<file path="src/rtl/ram_req_ctrl.sv">
// Request/response front-end for a single-port RAM with registered read data.
// Clears the RAM after reset, then issues requests in order and returns read data through a 2-entry buffer.
module ram_req_ctrl #(
    parameter int                    ADDR_WIDTH  = 4,
    parameter int                    DATA_WIDTH  = 8,
    parameter logic [DATA_WIDTH-1:0] CLEAR_VALUE = '0
) (
    input  logic                  clk,
    input  logic                  rst,
    input  logic                  req_valid,
    output logic                  req_ready,
    input  logic                  req_we,
    input  logic [ADDR_WIDTH-1:0] req_addr,
    input  logic [DATA_WIDTH-1:0] req_wdata,
    output logic                  rsp_valid,
    input  logic                  rsp_ready,
    output logic [DATA_WIDTH-1:0] rsp_rdata,
    output logic                  init_busy,
    output logic                  ram_we,
    output logic [ADDR_WIDTH-1:0] ram_addr,
    output logic [DATA_WIDTH-1:0] ram_din,
    input  logic [DATA_WIDTH-1:0] ram_dout
);

    // Both channels are valid/ready: a transfer happens on a rising edge where valid and ready are both high;
    // valid and its payload hold until that edge, and ready never depends on the same-cycle valid.

    localparam logic [ADDR_WIDTH-1:0] LAST_ADDR = {ADDR_WIDTH{1'b1}};

    typedef enum logic {
        INIT = 1'b0,
        RUN  = 1'b1
    } state_t;

    state_t                  state;
    logic [ADDR_WIDTH-1:0]   init_cnt;

    logic                    inflight;
    logic [DATA_WIDTH-1:0]   fifo_mem [2];
    logic                    wr_ptr;
    logic                    rd_ptr;
    logic [1:0]              fifo_cnt;

    logic                    running;
    logic [1:0]              outstanding;
    logic                    pop;
    logic                    push;
    logic                    acc;
    logic                    rd_acc;

    assign running     = (state == RUN);
    assign outstanding = {1'b0, inflight} + fifo_cnt;
    assign rsp_valid   = (fifo_cnt != 2'd0);
    assign rsp_rdata   = fifo_mem[rd_ptr];
    assign pop         = rsp_valid & rsp_ready;
    // A same-cycle pop frees a slot, so a full buffer still takes one request per cycle.
    assign req_ready   = running & ((outstanding < 2'd2) | pop);
    assign acc         = req_valid & req_ready;
    assign rd_acc      = acc & ~req_we;
    // Data for the read issued last cycle is on ram_dout now.
    assign push        = inflight;

    always_comb begin
        ram_we   = acc & req_we;
        ram_addr = req_addr;
        ram_din  = req_wdata;
        if (state == INIT) begin
            ram_we   = ~rst;
            ram_addr = init_cnt;
            ram_din  = CLEAR_VALUE;
        end
    end

    always_ff @(posedge clk or posedge rst) begin
        if (rst) begin
            state     <= INIT;
            init_cnt  <= '0;
            init_busy <= 1'b1;
        end else begin
            case (state)
                INIT: begin
                    init_cnt <= init_cnt + 1'b1;
                    if (init_cnt == LAST_ADDR) begin
                        state     <= RUN;
                        init_busy <= 1'b0;
                    end
                end
                RUN: begin
                    state <= RUN;
                end
                default: begin
                    state <= INIT;
                end
            endcase
        end
    end

    always_ff @(posedge clk or posedge rst) begin
        if (rst) begin
            inflight <= 1'b0;
            wr_ptr   <= 1'b0;
            rd_ptr   <= 1'b0;
            fifo_cnt <= 2'd0;
            for (int i = 0; i < 2; i++) begin
                fifo_mem[i] <= '0;
            end
        end else begin
            inflight <= rd_acc;
            if (push) begin
                fifo_mem[wr_ptr] <= ram_dout;
                wr_ptr           <= ~wr_ptr;
            end
            if (pop) begin
                rd_ptr <= ~rd_ptr;
            end
            case ({push, pop})
                2'b10:   fifo_cnt <= fifo_cnt + 2'd1;
                2'b01:   fifo_cnt <= fifo_cnt - 2'd1;
                default: fifo_cnt <= fifo_cnt;
            endcase
        end
    end

endmodule

</file>
<file path="config.mk">
export PLATFORM = asap7
export DESIGN_NAME = ram_req_ctrl
export DESIGN_NICKNAME = d
export VERILOG_FILES = /design/src/rtl/ram_req_ctrl.sv
export SDC_FILE = /design/constraint.sdc
export NUM_CORES = 1
export LEC_CHECK = 0
export BUFFER_PORTS_ARGS = -buffer_cell BUFx2_ASAP7_75t_R
export CAP_MARGIN = 20
export CORE_UTILIZATION = 52
export CORNER = TC
export CTS_BUF_LIST = BUFx16f_ASAP7_75t_R
export CTS_CLUSTER_SIZE = 25
export DETAILED_ROUTE_END_ITERATION = 7
export PLACE_DENSITY = 0.82
export SLEW_MARGIN = 5
export SYNTH_ARGS = -nofsm -noshare
export SYNTH_HDL_FRONTEND = slang
export SYNTH_SLANG_ARGS = --single-unit
</file>
<file path="constraint.sdc">
# times in ps, capacitances in fF
create_clock -name clk -period 220 [get_ports clk]
set_clock_uncertainty 5 [all_clocks]
set_input_delay 22 -clock clk [delete_from_list [all_inputs] [get_ports clk]]
set_output_delay 22 -clock clk [all_outputs]
set_load 2 [all_outputs]
</file>
==> results.rst, run 1 <==
.. list-table::
   :header-rows: 1

   * - Metric
     - Value
   * - Antenna fix cells
     - 0
   * - Core Box Area
     - ~40 µm²
   * - Global-route wire length before repair
     - about 650 µm
   * - Number of maximum-capacitance violations
     - 0
   * - Kind of critical path
     - reg2out
   * - Starting density of the core
     - between 50% and 60%
   * - Remaining DRCs
     - 0
   * - Post-Route Hold Slack
     - between 2 and 2.5 ps
   * - Largest net degree at the start of global routing
     - 28
   * - TritonCTS clock tree
     - built
   * - CP max FO
     - 5
   * - First-pass DRT Iterations
     - 3
   * - Signed area change from the synthesized netlist to the final layout
     - 37.81%
   * - TritonCTS sink count
     - 27
   * - Via count of the first global-routing pass
     - about 1500
   * - Wire length after detailed routing
     - between 400 and 500 µm
   * - # rows
     - 23
   * - Actual slew at the worst max-slew pin
     - roughly 88 ps
   * - Average wire per standard cell
     - 1.447 µm
   * - Element type at the critical path end
     - output port
   * - Final design instance area without fill
     - slightly below 30 µm²
   * - Biggest area contributors in the synthesized netlist
     - DFFASRHQNx1_ASAP7_75t_R (47%), OA21x2_ASAP7_75t_R (13%), NAND2x1_ASAP7_75t_R (9.3%)
   * - Maximum level of the CTS H-tree
     - 1
   * - Post-synth top area share
     - 47.40%
   * - TNS Setup
     - -175.3 ps
   * - Warnings from Yosys
     - 1
   * - Setup violation total in the final timing report
     - 21
   * - Number of distinct library cells after synthesis
     - 24
   * - Total track usage
     - 7.207%
   * - Share of final-layout standard cells stronger than drive strength 1
     - between 50% and 60%
   * - Detail-routed via count per cell
     - about 5.6
   * - CP Data Arrival Time
     - about 220 ps
   * - Initial DRC count
     - 36
   * - Min-Delay Path Class
     - in2reg
   * - Total number of vias
     - roughly 1600
   * - RSZ-0062 raised after global routing
     - true
   * - Cell count after synthesis
     - ~150
   * - Max IR drop VDD
     - between 0.008 and 0.009 V
   * - Final Critical Period
     - approximately 250 ps
   * - Maximum clock frequency
     - around 4 GHz
   * - Most area-hungry cell type in the Yosys netlist
     - DFFASRHQNx1_ASAP7_75t_R
   * - PortBufs
     - 48
   * - I/O pins
     - about 50
   * - Required @ worst endpoint
     - 193 ps
   * - Clock Pin Slew Worst Setup and Hold Paths
     - 12 ps
   * - Leading cell types by count after synthesis
     - OA21x2_ASAP7_75t_R (28), DFFASRHQNx1_ASAP7_75t_R (27), NAND2x1_ASAP7_75t_R (23)
   * - Share of synthesized registers carrying an async set or reset
     - 100.0%
   * - Worst setup SP type
     - flip-flop
   * - Die boundary width
     - ~8.4 µm
   * - Latest clock arrival within the worst-skew pair
     - 37 ps
   * - Overflow left after global routing
     - 0
   * - Num CTS Buffers
     - 3
   * - Post-synthesis instance area
     - approximately 22 µm²
   * - Area enclosed by the die boundary
     - slightly above 70 µm²
   * - Average cell area after synthesis
     - approximately 0.14 µm²
   * - Most used standard cell by instance count after synthesis
     - OA21x2_ASAP7_75t_R
   * - Placed Instances
     - about 270
   * - Vertical extent of the die
     - between 8 and 9 µm
   * - Layout Cells excl Fill
     - between 200 and 300
   * - ANT nets after route
     - 0
   * - Clock root buffer
     - BUFx16f_ASAP7_75t_R
   * - Final period util
     - 112.4%
   * - Worst setup margin
     - -27.33 ps
   * - Hpwl dp
     - around 300 µm
   * - Worst slew margin
     - roughly 72%
   * - Status
     - complete, but fails checks
   * - Final layout net count
     - roughly 260
   * - Violations in the final reports
     - negative setup slack
   * - Placed instance area
     - between 20 and 30 µm²
   * - Clock Path Buffers
     - 2
   * - Most instantiated flip-flop cell in the synthesis netlist
     - DFFASRHQNx1_ASAP7_75t_R
   * - Number of max-slew violations in the final report
     - 0
   * - Sequential fraction of the synthesis area
     - a little under half
   * - Hold Vio Cnt, Final
     - 0
   * - Lkg Pwr
     - between 20 and 25 nW
   * - Ratio of total power to cell area
     - between 20000 and 25000 nW/µm²
   * - Flops & latches, synth
     - 27
   * - Placer's final routability congestion estimate
     - 0.5058
-- flip-flops by register name, indices dropped and copies added, names as in the netlist --
register,cells
running,1
init_busy,1
inflight,1
init_cnt,4
fifo_cnt,2
wr_ptr,1
fifo_mem,16
rd_ptr,1
-- critical path, cell delays in order (launching register included) --
cell and delay (ps):
DFFASRHQNx1_ASAP7_75t_R 75, OA21x2_ASAP7_75t_R 33, OA31x2_ASAP7_75t_R 25, AO32x1_ASAP7_75t_R 29, BUFx3_ASAP7_75t_R 21
-- cell type report --
| type | instances | area [µm²] |
|---|---|---|
| Tie cell | 27 | 1.181 |
| Tap cell | 46 | 1.341 |
| Inverter | 22 | 1.079 |
| Timing Repair Buffer | 64 | 5.336 |
| Sequential cell | 27 | 10.24 |
| Clock inverter | 1 | 0.04374 |
| Multi-Input combinational cell | 92 | 9.579 |
| Fill cell | 202 | 9.812 |
| Clock buffer | 3 | 0.9623 |
-- power breakdown --
group | internal [mW] | total (mW) | switching, mW | leakage (nW)
Sequential | 0.207 | 0.251 | 0.0439 | 4.77
Clock | 0.0955 | 0.145 | 0.0499 | 1.56
Combinational | 0.185 | 0.318 | 0.133 | 16.8
Total | 0.488 | 0.715 | 0.227 | 23.1
-- layer usage --
| metal | part of all wire [%] | up-vias | wire length, µm | GRT usage (%) |
|---|---|---|---|---|
| M1 | - | 618 | - | - |
| M2 | 33 | 813 | 135 | 14.51 |
| M3 | 47 | 105 | 190 | 14.45 |
| M4 | 11 | 36 | 43 | 2.761 |
| M5 | 9.6 | 0 | 39 | 3.844 |
| M6 | 0 | 0 | 0 | 0 |
| M7 | 0 | - | 0 | 0 |
-- path summary, 6_finish.rpt --
kind	depth (start not counted)	slack (ps)	startpoint	end
min in group asynchronous	3	17	rst	fifo_mem[13]$_DFFE_PP0P_
worst max-delay path	4	-27	inflight$_DFF_PP0_	ram_we
worst max register to register	5	13	inflight$_DFF_PP0_	fifo_mem[15]$_DFFE_PP0P_
worst min-delay path	3	2	req_we	inflight$_DFF_PP0_
worst min register to register	2	62	init_busy$_DFFE_PP1P_	init_busy$_DFFE_PP1P_
max in group asynchronous	3	148	rst	init_busy$_DFFE_PP1P_
-- placed cells by master (no fill, tap or decap), drive strengths merged, types with 2 or more instances in the layout --
cell       count
OAI21          2
BUF           67
XNOR2          4
OR2            2
XOR2           3
NAND2         23
INV           23
OR4            2
AND2          10
OA21          28
OR3           10
DFFASRHQN     27
TIEHI         27
-- logic make-up (layout without fill, tap and decap cells) --
| family | after synthesis | after routing | synth area share (%) |
|---|---|---|---|
| and+or+nand+nor | 50 | 50 | 20.73 |
| AOI/OAI and AO/OA | 35 | 35 | 17.35 |
| buffers and inverters | 31 | 90 | 9.115 |
| DFF | 27 | 27 | 47.40 |
| xor gates and xnor gates | 7 | 7 | 5.199 |
| other | 1 | 27 | 0.2026 |
-- through the flow --
stage	utilization, %	worst slack [ps]	total power, mW
after floorplan	-	14.23	0.4642
final	75.20	-27.33	0.7147
after global routing	75.20	-32.57	0.7363
after detailed placement	69.38	1.177	0.5285
after CTS	72.96	-32.91	0.6799
after global placement	69.38	2.566	0.5255
-- repair_timing --
action / 4_1_cts / 5_1_grt
setup buffers: 2 / 3
endpoints found under the setup margin: 17 / 17
pin swaps: 2 / 7
cloned: 0 / 1
hold endpoints to repair: 1 / 0
hold buffers: 1 / 0
gates resized for setup: 6 / 15
Note: power is estimated with default switching activity, not from simulation.
==> run 2, diff against run 1 <==
clock period = 270 ps   (was 220 ps; I/O delays follow)
==> run 2 against run 1 <==
Net effect: critical path type unchanged; combinational power down 29%; sequential share of layout area increased by 1.6 points; highest routed layer unchanged; routed wire length decreased by 6.1%; non-clock buffer count fell by 9; largest power group unchanged; flip-flop and latch count is the same; hold slack lost 1.6 ps; clock power fell by 19%; largest cell class unchanged; die area unchanged; the flow now finishes without violations; count of clock-buffer cells in the layout did not move.
==> results.rst, run 2 (same netlist as run 1, synthesis figures left out) <==
.. list-table::
   :header-rows: 1

   * - Metric
     - Value
   * - Status
     - complete, no violations
   * - Hpwl dp
     - ~300 µm
   * - Cell depth of the worst flop-to-flop path
     - 5
   * - Clock root buffer
     - BUFx16f_ASAP7_75t_R
   * - Global-route wire length before repair
     - between 600 and 700 µm
   * - TritonCTS clock tree
     - built
   * - Hold Path Depth
     - 2
   * - Largest net degree at the start of global routing
     - 28
   * - Element type at the critical path end
     - output port
   * - Actual slew at the worst max-slew pin
     - roughly 77 ps
   * - Num CTS Buffers
     - 3
   * - Core Box Area
     - a little under 40 µm²
   * - Number of max-slew violations in the final report
     - 0
   * - RSZ-0062 raised after global routing
     - false
   * - First-pass DRT Iterations
     - 2
   * - Detail-routed via count per cell
     - about 5.6
   * - Die boundary width
     - between 8 and 9 µm
   * - Worst setup margin
     - 8.296 ps
   * - Antenna fix cells
     - 0
   * - M3 layer wire length in the routed design
     - roughly 170 µm
   * - Flip-flop count of the largest register, all copies and words added
     - 16
   * - Placer's final routability congestion estimate
     - about 0.5
   * - I/O pins
     - 49
   * - Number of buffer and inverter stages on the critical path
     - 2
   * - Remaining DRCs
     - 0
   * - CP max FO
     - 17
   * - Reg-to-reg startpoint
     - inflight$_DFF_PP0_
   * - Combined area of the multi-input logic cells
     - 9.346 µm²
   * - Routed wire length on M4
     - between 40 and 50 µm
   * - R2R Path End
     - fifo_mem[6]$_DFFE_PP0P_
   * - Via count of the first global-routing pass
     - ~1400
   * - Lkg Pwr
     - 20.59 nW
   * - Area of all sequential standard cells
     - between 10 and 15 µm²
   * - PortBufs
     - 48
   * - Hold endpoint
     - inflight$_DFF_PP0_
   * - Average wire per standard cell
     - approximately 1.4 µm
   * - Worst slew margin
     - 75.87%
   * - Leading cell type in the layout, fill and taps excluded
     - BUFx2_ASAP7_75t_R
   * - Final period util
     - ~97%
   * - Clock Pin Slew Worst Setup and Hold Paths
     - approximately 12 ps
   * - Final Critical Period
     - 261.7 ps
   * - Post-Route Hold Slack
     - around 0.9 ps
   * - Latest clock arrival within the worst-skew pair
     - 38 ps
   * - Leading cell types in the layout, fill and taps excluded
     - BUFx2_ASAP7_75t_R (48), OA21x2_ASAP7_75t_R (28), DFFASRHQNx1_ASAP7_75t_R (27), TIEHIx1_ASAP7_75t_R (27), NAND2x1_ASAP7_75t_R (23)
   * - Setup slack of the worst register-to-register path
     - approximately 46 ps
   * - Setup violation total in the final timing report
     - 0
   * - Cell family with the largest share of critical-path delay
     - flip-flops
   * - Area enclosed by the die boundary
     - just over 70 µm²
   * - ANT nets after route
     - 0
   * - Chain of cells forming the critical path
     - INVx8 -> OA31x2 -> AO32x1 -> BUFx2
   * - Starting density of the core
     - between 50% and 60%
   * - M2 wire length
     - around 130 µm
   * - Required @ worst endpoint
     - 238 ps
   * - Cts repair resizes
     - 0
   * - Kind of critical path
     - reg2out
   * - Cell at the slowest stage of the critical path
     - DFFASRHQNx1_ASAP7_75t_R
   * - Maximum clock frequency
     - between 3 and 4 GHz
   * - TNS Setup
     - 0 ps
   * - Share of final-layout standard cells stronger than drive strength 1
     - 47.58%
   * - Setup WS pre-CTS
     - 36.86 ps
   * - Min-Delay Path Class
     - in2reg
   * - Ratio of total power to cell area
     - roughly 19000 nW/µm²
   * - Wire length after detailed routing
     - about 380 µm
   * - Overflow left after global routing
     - 0
   * - # rows
     - 23
   * - Registers with the most flip-flops
     - fifo_mem x16, init_cnt x4, fifo_cnt x2
   * - Critical Path Max Stage Delay
     - a little under 80 ps
   * - TritonCTS sink count
     - 27
   * - Hold Vio Cnt, Final
     - 0
   * - Register with the highest flop count
     - fifo_mem
   * - Vertical extent of the die
     - 8.443 µm
   * - Max IR drop VDD
     - between 0.006 and 0.007 V
   * - Source of the worst hold timing path
     - req_valid
   * - Worst setup SP type
     - flip-flop
   * - Total track usage
     - 7.031%
   * - Signed area change from the synthesized netlist to the final layout
     - 31.53%
   * - Final layout net count
     - about 250
   * - CP Data Arrival Time
     - between 200 and 250 ps
   * - Number of maximum-capacitance violations
     - 0
   * - Clock Path Buffers
     - 2
   * - Fill cell count
     - between 200 and 250
   * - Initial DRC count
     - 14
   * - Maximum level of the CTS H-tree
     - 1
   * - Total number of vias
     - approximately 1500
[run 2: changes by cell type in the layout (fill, tap and decap cells not counted), moves of 3 or more]
cell	previous run	this run
BUFx6f_ASAP7_75t_R	6	2
NAND2x1_ASAP7_75t_R	20	23
BUFx2_ASAP7_75t_R	42	48
BUFx3_ASAP7_75t_R	16	5
NAND2x2_ASAP7_75t_R	3	0
[run 2: cell type report]
type                    count  area share (%)
flip-flops and latches     27           36.04
multi-input cells          92           32.91
repair buffers             55           14.89
well taps                  46           4.723
tie cells                  27           4.158
inverters                  22           3.747
clock buffers               3           3.388
clock inverters             1          0.1540
[run 2: worst reg2reg max path: cells and delay by family (launching register included)]
kind | cells | stage delay (ps)
buffers and inverters | 2 | 46
DFF | 1 | 59
and+or+nand+nor | 2 | 71
AOI/OAI and AO/OA | 1 | 24
[run 2: layer usage]
metal | track usage (%) | share of wire [%] | vias to the layer above
M1 | - | - | 600
M2 | 15.38 | 34 | 765
M3 | 13.11 | 44 | 119
M4 | 2.881 | 12 | 35
M5 | 3.529 | 9.1 | 0
M6 | 0 | 0 | 0
M7 | 0 | 0 | -
[run 2: worst max path at each step]
stage                     cells past startpoint                       to                     from  slack (ps)
after floorplan                               5  fifo_mem[1]$_DFFE_PP0P_       inflight$_DFF_PP0_          64
after global placement                        4                   ram_we  fifo_cnt[0]$_DFFE_PP0P_          40
after detailed placement                      4  fifo_mem[7]$_DFFE_PP0P_       inflight$_DFF_PP0_          37
after CTS                                     4                   ram_we       inflight$_DFF_PP0_         0.2
after global routing                          4                   ram_we        running$_DFF_PP0_           2
final                                         4                   ram_we        running$_DFF_PP0_           8
[run 2: power by group]
part           switching [mW]  internal, mW  total (mW)  leakage, nW
registers              0.0328         0.169       0.202         4.77
clock network          0.0393        0.0778       0.117         1.56
logic                   0.100         0.125       0.225         14.3
total                   0.173         0.371       0.544         20.6
[run 2: repair_timing]
action	4_1_cts	5_1_grt
pin swaps	0	0
hold buffers	0	0
endpoints found under the setup margin	1	1
setup buffers	1	1
[run 2: through the flow]
step	util (%)	power (mW)	instances	area [µm²]
floorplan	-	0.3782	177	22.73
global placement	68.64	0.4240	267	27.16
detailed placement	68.64	0.4284	267	27.16
CTS	71.41	0.5469	272	28.26
global route	71.78	0.5631	273	28.40
finish	71.78	0.5440	273	28.40
==> run 3, diff against run 2 <==
BUFFER_PORTS_ARGS = -buffer_cell BUFx4_ASAP7_75t_R   (was -buffer_cell BUFx2_ASAP7_75t_R)
CORE_ASPECT_RATIO = 0.5   (was default)
CORE_UTILIZATION = 50   (was 52)
PLACE_DENSITY = 0.8   (was 0.82)
==> run 3 against run 2 <==
Net effect: first-iteration DRC count increased by 100%; final cell count decreased by 2.6%; total power increased by 4.2%; die area increased by 5.3%; non-clock buffer count increased by 7; flip-flop and latch count unchanged; combinational power increased by 9.8%; clock power about the same; sequential power about the same; core utilization increased by 3.2 points; register-to-register slack got worse by 9.9 ps; critical path depth unchanged; largest cell class unchanged.
==> results.rst, run 3 (same netlist as run 1, synthesis figures left out) <==
.. list-table::
   :header-rows: 1

   * - Metric
     - Value
   * - Wire length after detailed routing
     - about 420 µm
   * - Fill cell count
     - 209
   * - Top routing layer used
     - M5
   * - Internal
     - between 300 and 400 µW
   * - TritonCTS clock tree
     - built
   * - Core Util, Final
     - roughly 75%
   * - Clock Path Buffers
     - 2
   * - Registers with the most flip-flops
     - fifo_mem x16, init_cnt x4, fifo_cnt x2
   * - Setup violation total in the final timing report
     - 0
   * - Post-CTS setup buffer count
     - 0
   * - Element type at the critical path end
     - output port
   * - Worst slew margin
     - roughly 75%
   * - Leading cell types in the layout, fill and taps excluded
     - BUFx4_ASAP7_75t_R (48), OA21x2_ASAP7_75t_R (28), DFFASRHQNx1_ASAP7_75t_R (27), TIEHIx1_ASAP7_75t_R (27), NAND2x1_ASAP7_75t_R (23)
   * - Post-Route Hold Slack
     - ~9.5 ps
   * - Number of max-slew violations in the final report
     - 0
   * - Core Box Area
     - roughly 40 µm²
   * - Hold Vio Cnt, Final
     - 0
   * - Clock root buffer
     - BUFx16f_ASAP7_75t_R
   * - Chain of cells forming the critical path
     - OA21x2 -> OA31x2 -> AO32x1 -> BUFx4
   * - M2 wire length
     - between 100 and 150 µm
   * - Final design instance area without fill
     - around 30 µm²
   * - Clock Pin Slew Worst Setup and Hold Paths
     - around 11 ps
   * - TNS Setup
     - 0 ps
   * - Required @ worst endpoint
     - 238 ps
   * - Antenna fix cells
     - 0
   * - Worst setup SP type
     - flip-flop
   * - Latest clock arrival within the worst-skew pair
     - between 30 and 40 ps
   * - Hold Path Depth
     - 2
   * - RSZ-0062 raised after global routing
     - false
   * - PortBufs
     - 48
   * - CP max FO
     - 5
   * - Lkg Pwr
     - approximately 24 nW
   * - Min-Delay Path Class
     - in2reg
   * - Via count of the first global-routing pass
     - roughly 1500
   * - Maximum level of the CTS H-tree
     - 1
   * - Cts repair resizes
     - 0
   * - Routed wire length on M4
     - ~62 µm
   * - Global-route wire length before repair
     - 644 µm
   * - Seq pwr share
     - about a third
   * - Actual slew at the worst max-slew pin
     - ~81 ps
   * - Ratio of total power to cell area
     - ~19000 nW/µm²
   * - Setup slack of the worst register-to-register path
     - between 30 and 40 ps
   * - Cell at the slowest stage of the critical path
     - DFFASRHQNx1_ASAP7_75t_R
   * - Detail-routed via count per cell
     - between 5 and 6
   * - Max IR drop VDD
     - 0.006943 V
   * - Largest net degree at the start of global routing
     - 28
   * - R2R Path End
     - fifo_mem[1]$_DFFE_PP0P_
   * - Starting density of the core
     - 54.13%
   * - First-pass DRT Iterations
     - 3
   * - Status
     - complete, no violations
   * - M3 layer wire length in the routed design
     - about 190 µm
   * - Average wire per standard cell
     - between 1.5 and 2 µm
   * - Flip-flop count of the largest register, all copies and words added
     - 16
   * - Final layout net count
     - 260
   * - Initial DRC count
     - 28
   * - Die boundary width
     - about 11 µm
   * - Fraction of power spent switching nets
     - a little under a third
   * - Clk pwr share
     - 21.2%
   * - Kind of critical path
     - reg2out
   * - # hold bufs at CTS
     - 0
   * - Register with the highest flop count
     - fifo_mem
   * - Final period util
     - 98.68%
   * - Hold endpoint
     - inflight$_DFF_PP0_
   * - Remaining DRCs
     - 0
   * - Num CTS Buffers
     - 3
   * - Area enclosed by the die boundary
     - 75.06 µm²
   * - CP Data Arrival Time
     - 234 ps
   * - Source of the worst hold timing path
     - req_valid
   * - Total track usage
     - under 10%
   * - TritonCTS sink count
     - 27
   * - Vertical extent of the die
     - 6.647 µm
   * - Share of final-layout standard cells stronger than drive strength 1
     - between 40 and 50%
   * - # rows
     - 16
   * - Maximum clock frequency
     - 3.753 GHz
   * - Proportion of power drawn by combinational gates
     - 43.6%
   * - Reg-to-reg startpoint
     - inflight$_DFF_PP0_
   * - Total number of vias
     - between 1500 and 2000
   * - Placed instance area
     - between 20 and 30 µm²
   * - I/O pins
     - between 40 and 50
   * - ANT nets after route
     - 0
   * - Overflow left after global routing
     - 0
   * - Signed area change from the synthesized netlist to the final layout
     - 38.49%
   * - Cell depth of the worst flop-to-flop path
     - 4
   * - Critical Path Max Stage Delay
     - 76 ps
   * - Number of maximum-capacitance violations
     - 0
   * - Final Critical Period
     - approximately 270 ps
   * - Placer's final routability congestion estimate
     - 0.5126
   * - Leading cell type in the layout, fill and taps excluded
     - BUFx4_ASAP7_75t_R
   * - Net switching component of the power
     - around 170 µW
   * - Hpwl dp
     - 312.1 µm
==> run 3: changes by cell type in the layout (fill, tap and decap cells not counted) <==
cell / change
BUFx6f_ASAP7_75t_R: -2
INVx2_ASAP7_75t_R: +1
BUFx2_ASAP7_75t_R: -48
BUFx3_ASAP7_75t_R: +9
INVx1_ASAP7_75t_R: -1
BUFx4_ASAP7_75t_R: +48
==> run 3: metal layers <==
metal | GRT usage, % | vias up
M3 | 13.37 | 106
M6 | 0 | 0
M4 | 4.652 | 18
M7 | 0 | -
M2 | 13.32 | 799
M5 | 1.859 | 0
M1 | - | 614
==> run 3: worst max-delay path by stage <==
stage | start | endpoint | slack, ps | cells after the start
2_1_floorplan | inflight$_DFF_PP0_ | fifo_mem[1]$_DFFE_PP0P_ | 64 | 5
3_3_place_gp | inflight$_DFF_PP0_ | fifo_mem[7]$_DFFE_PP0P_ | 44 | 4
3_5_place_dp | inflight$_DFF_PP0_ | fifo_mem[1]$_DFFE_PP0P_ | 39 | 4
4_1_cts | running$_DFF_PP0_ | ram_we | 0.2 | 4
5_1_grt | inflight$_DFF_PP0_ | ram_we | 0.04 | 4
6_report | inflight$_DFF_PP0_ | ram_we | 4 | 4
==> run 3: stage by stage <==
stage / power (mW) / std cells / setup slack (ps)
2_1_floorplan: 0.3782 / 177 / 64.23
3_3_place_gp: 0.4463 / 254 / 44.12
3_5_place_dp: 0.4494 / 254 / 38.53
4_1_cts: 0.5687 / 258 / 0.2347
5_1_grt: 0.5833 / 266 / 0.04435
6_report: 0.5669 / 266 / 3.559
==> run 3: layout make-up <==
class / count / area, µm² / share of cell area [%]
sequential: 27 / 10.24 / 34.23
tap: 32 / 0.9331 / 3.120
clock buffer: 3 / 0.9623 / 3.218
timing repair buffer: 62 / 6.124 / 20.48
inverter: 22 / 1.064 / 3.559
multi-input combinational: 92 / 9.346 / 31.25
clock inverter: 1 / 0.05832 / 0.1950
tie: 27 / 1.181 / 3.949
==> run 3: power by group through the flow <==
stage                     combinational, mW  sequential (mW)  clock, mW
final                                 0.247            0.200      0.120
after global routing                  0.258            0.202      0.123
after global placement                0.245            0.201          0
after CTS                             0.249            0.200      0.120
after floorplan                       0.181            0.197          0
after detailed placement              0.248            0.201          0
==> run 3: critical path, delay by kind of cell, from the launching register on <==
kind | cells | cell delay, ps
compound gates | 3 | 94
buf+inv | 1 | 28
flops | 1 | 76
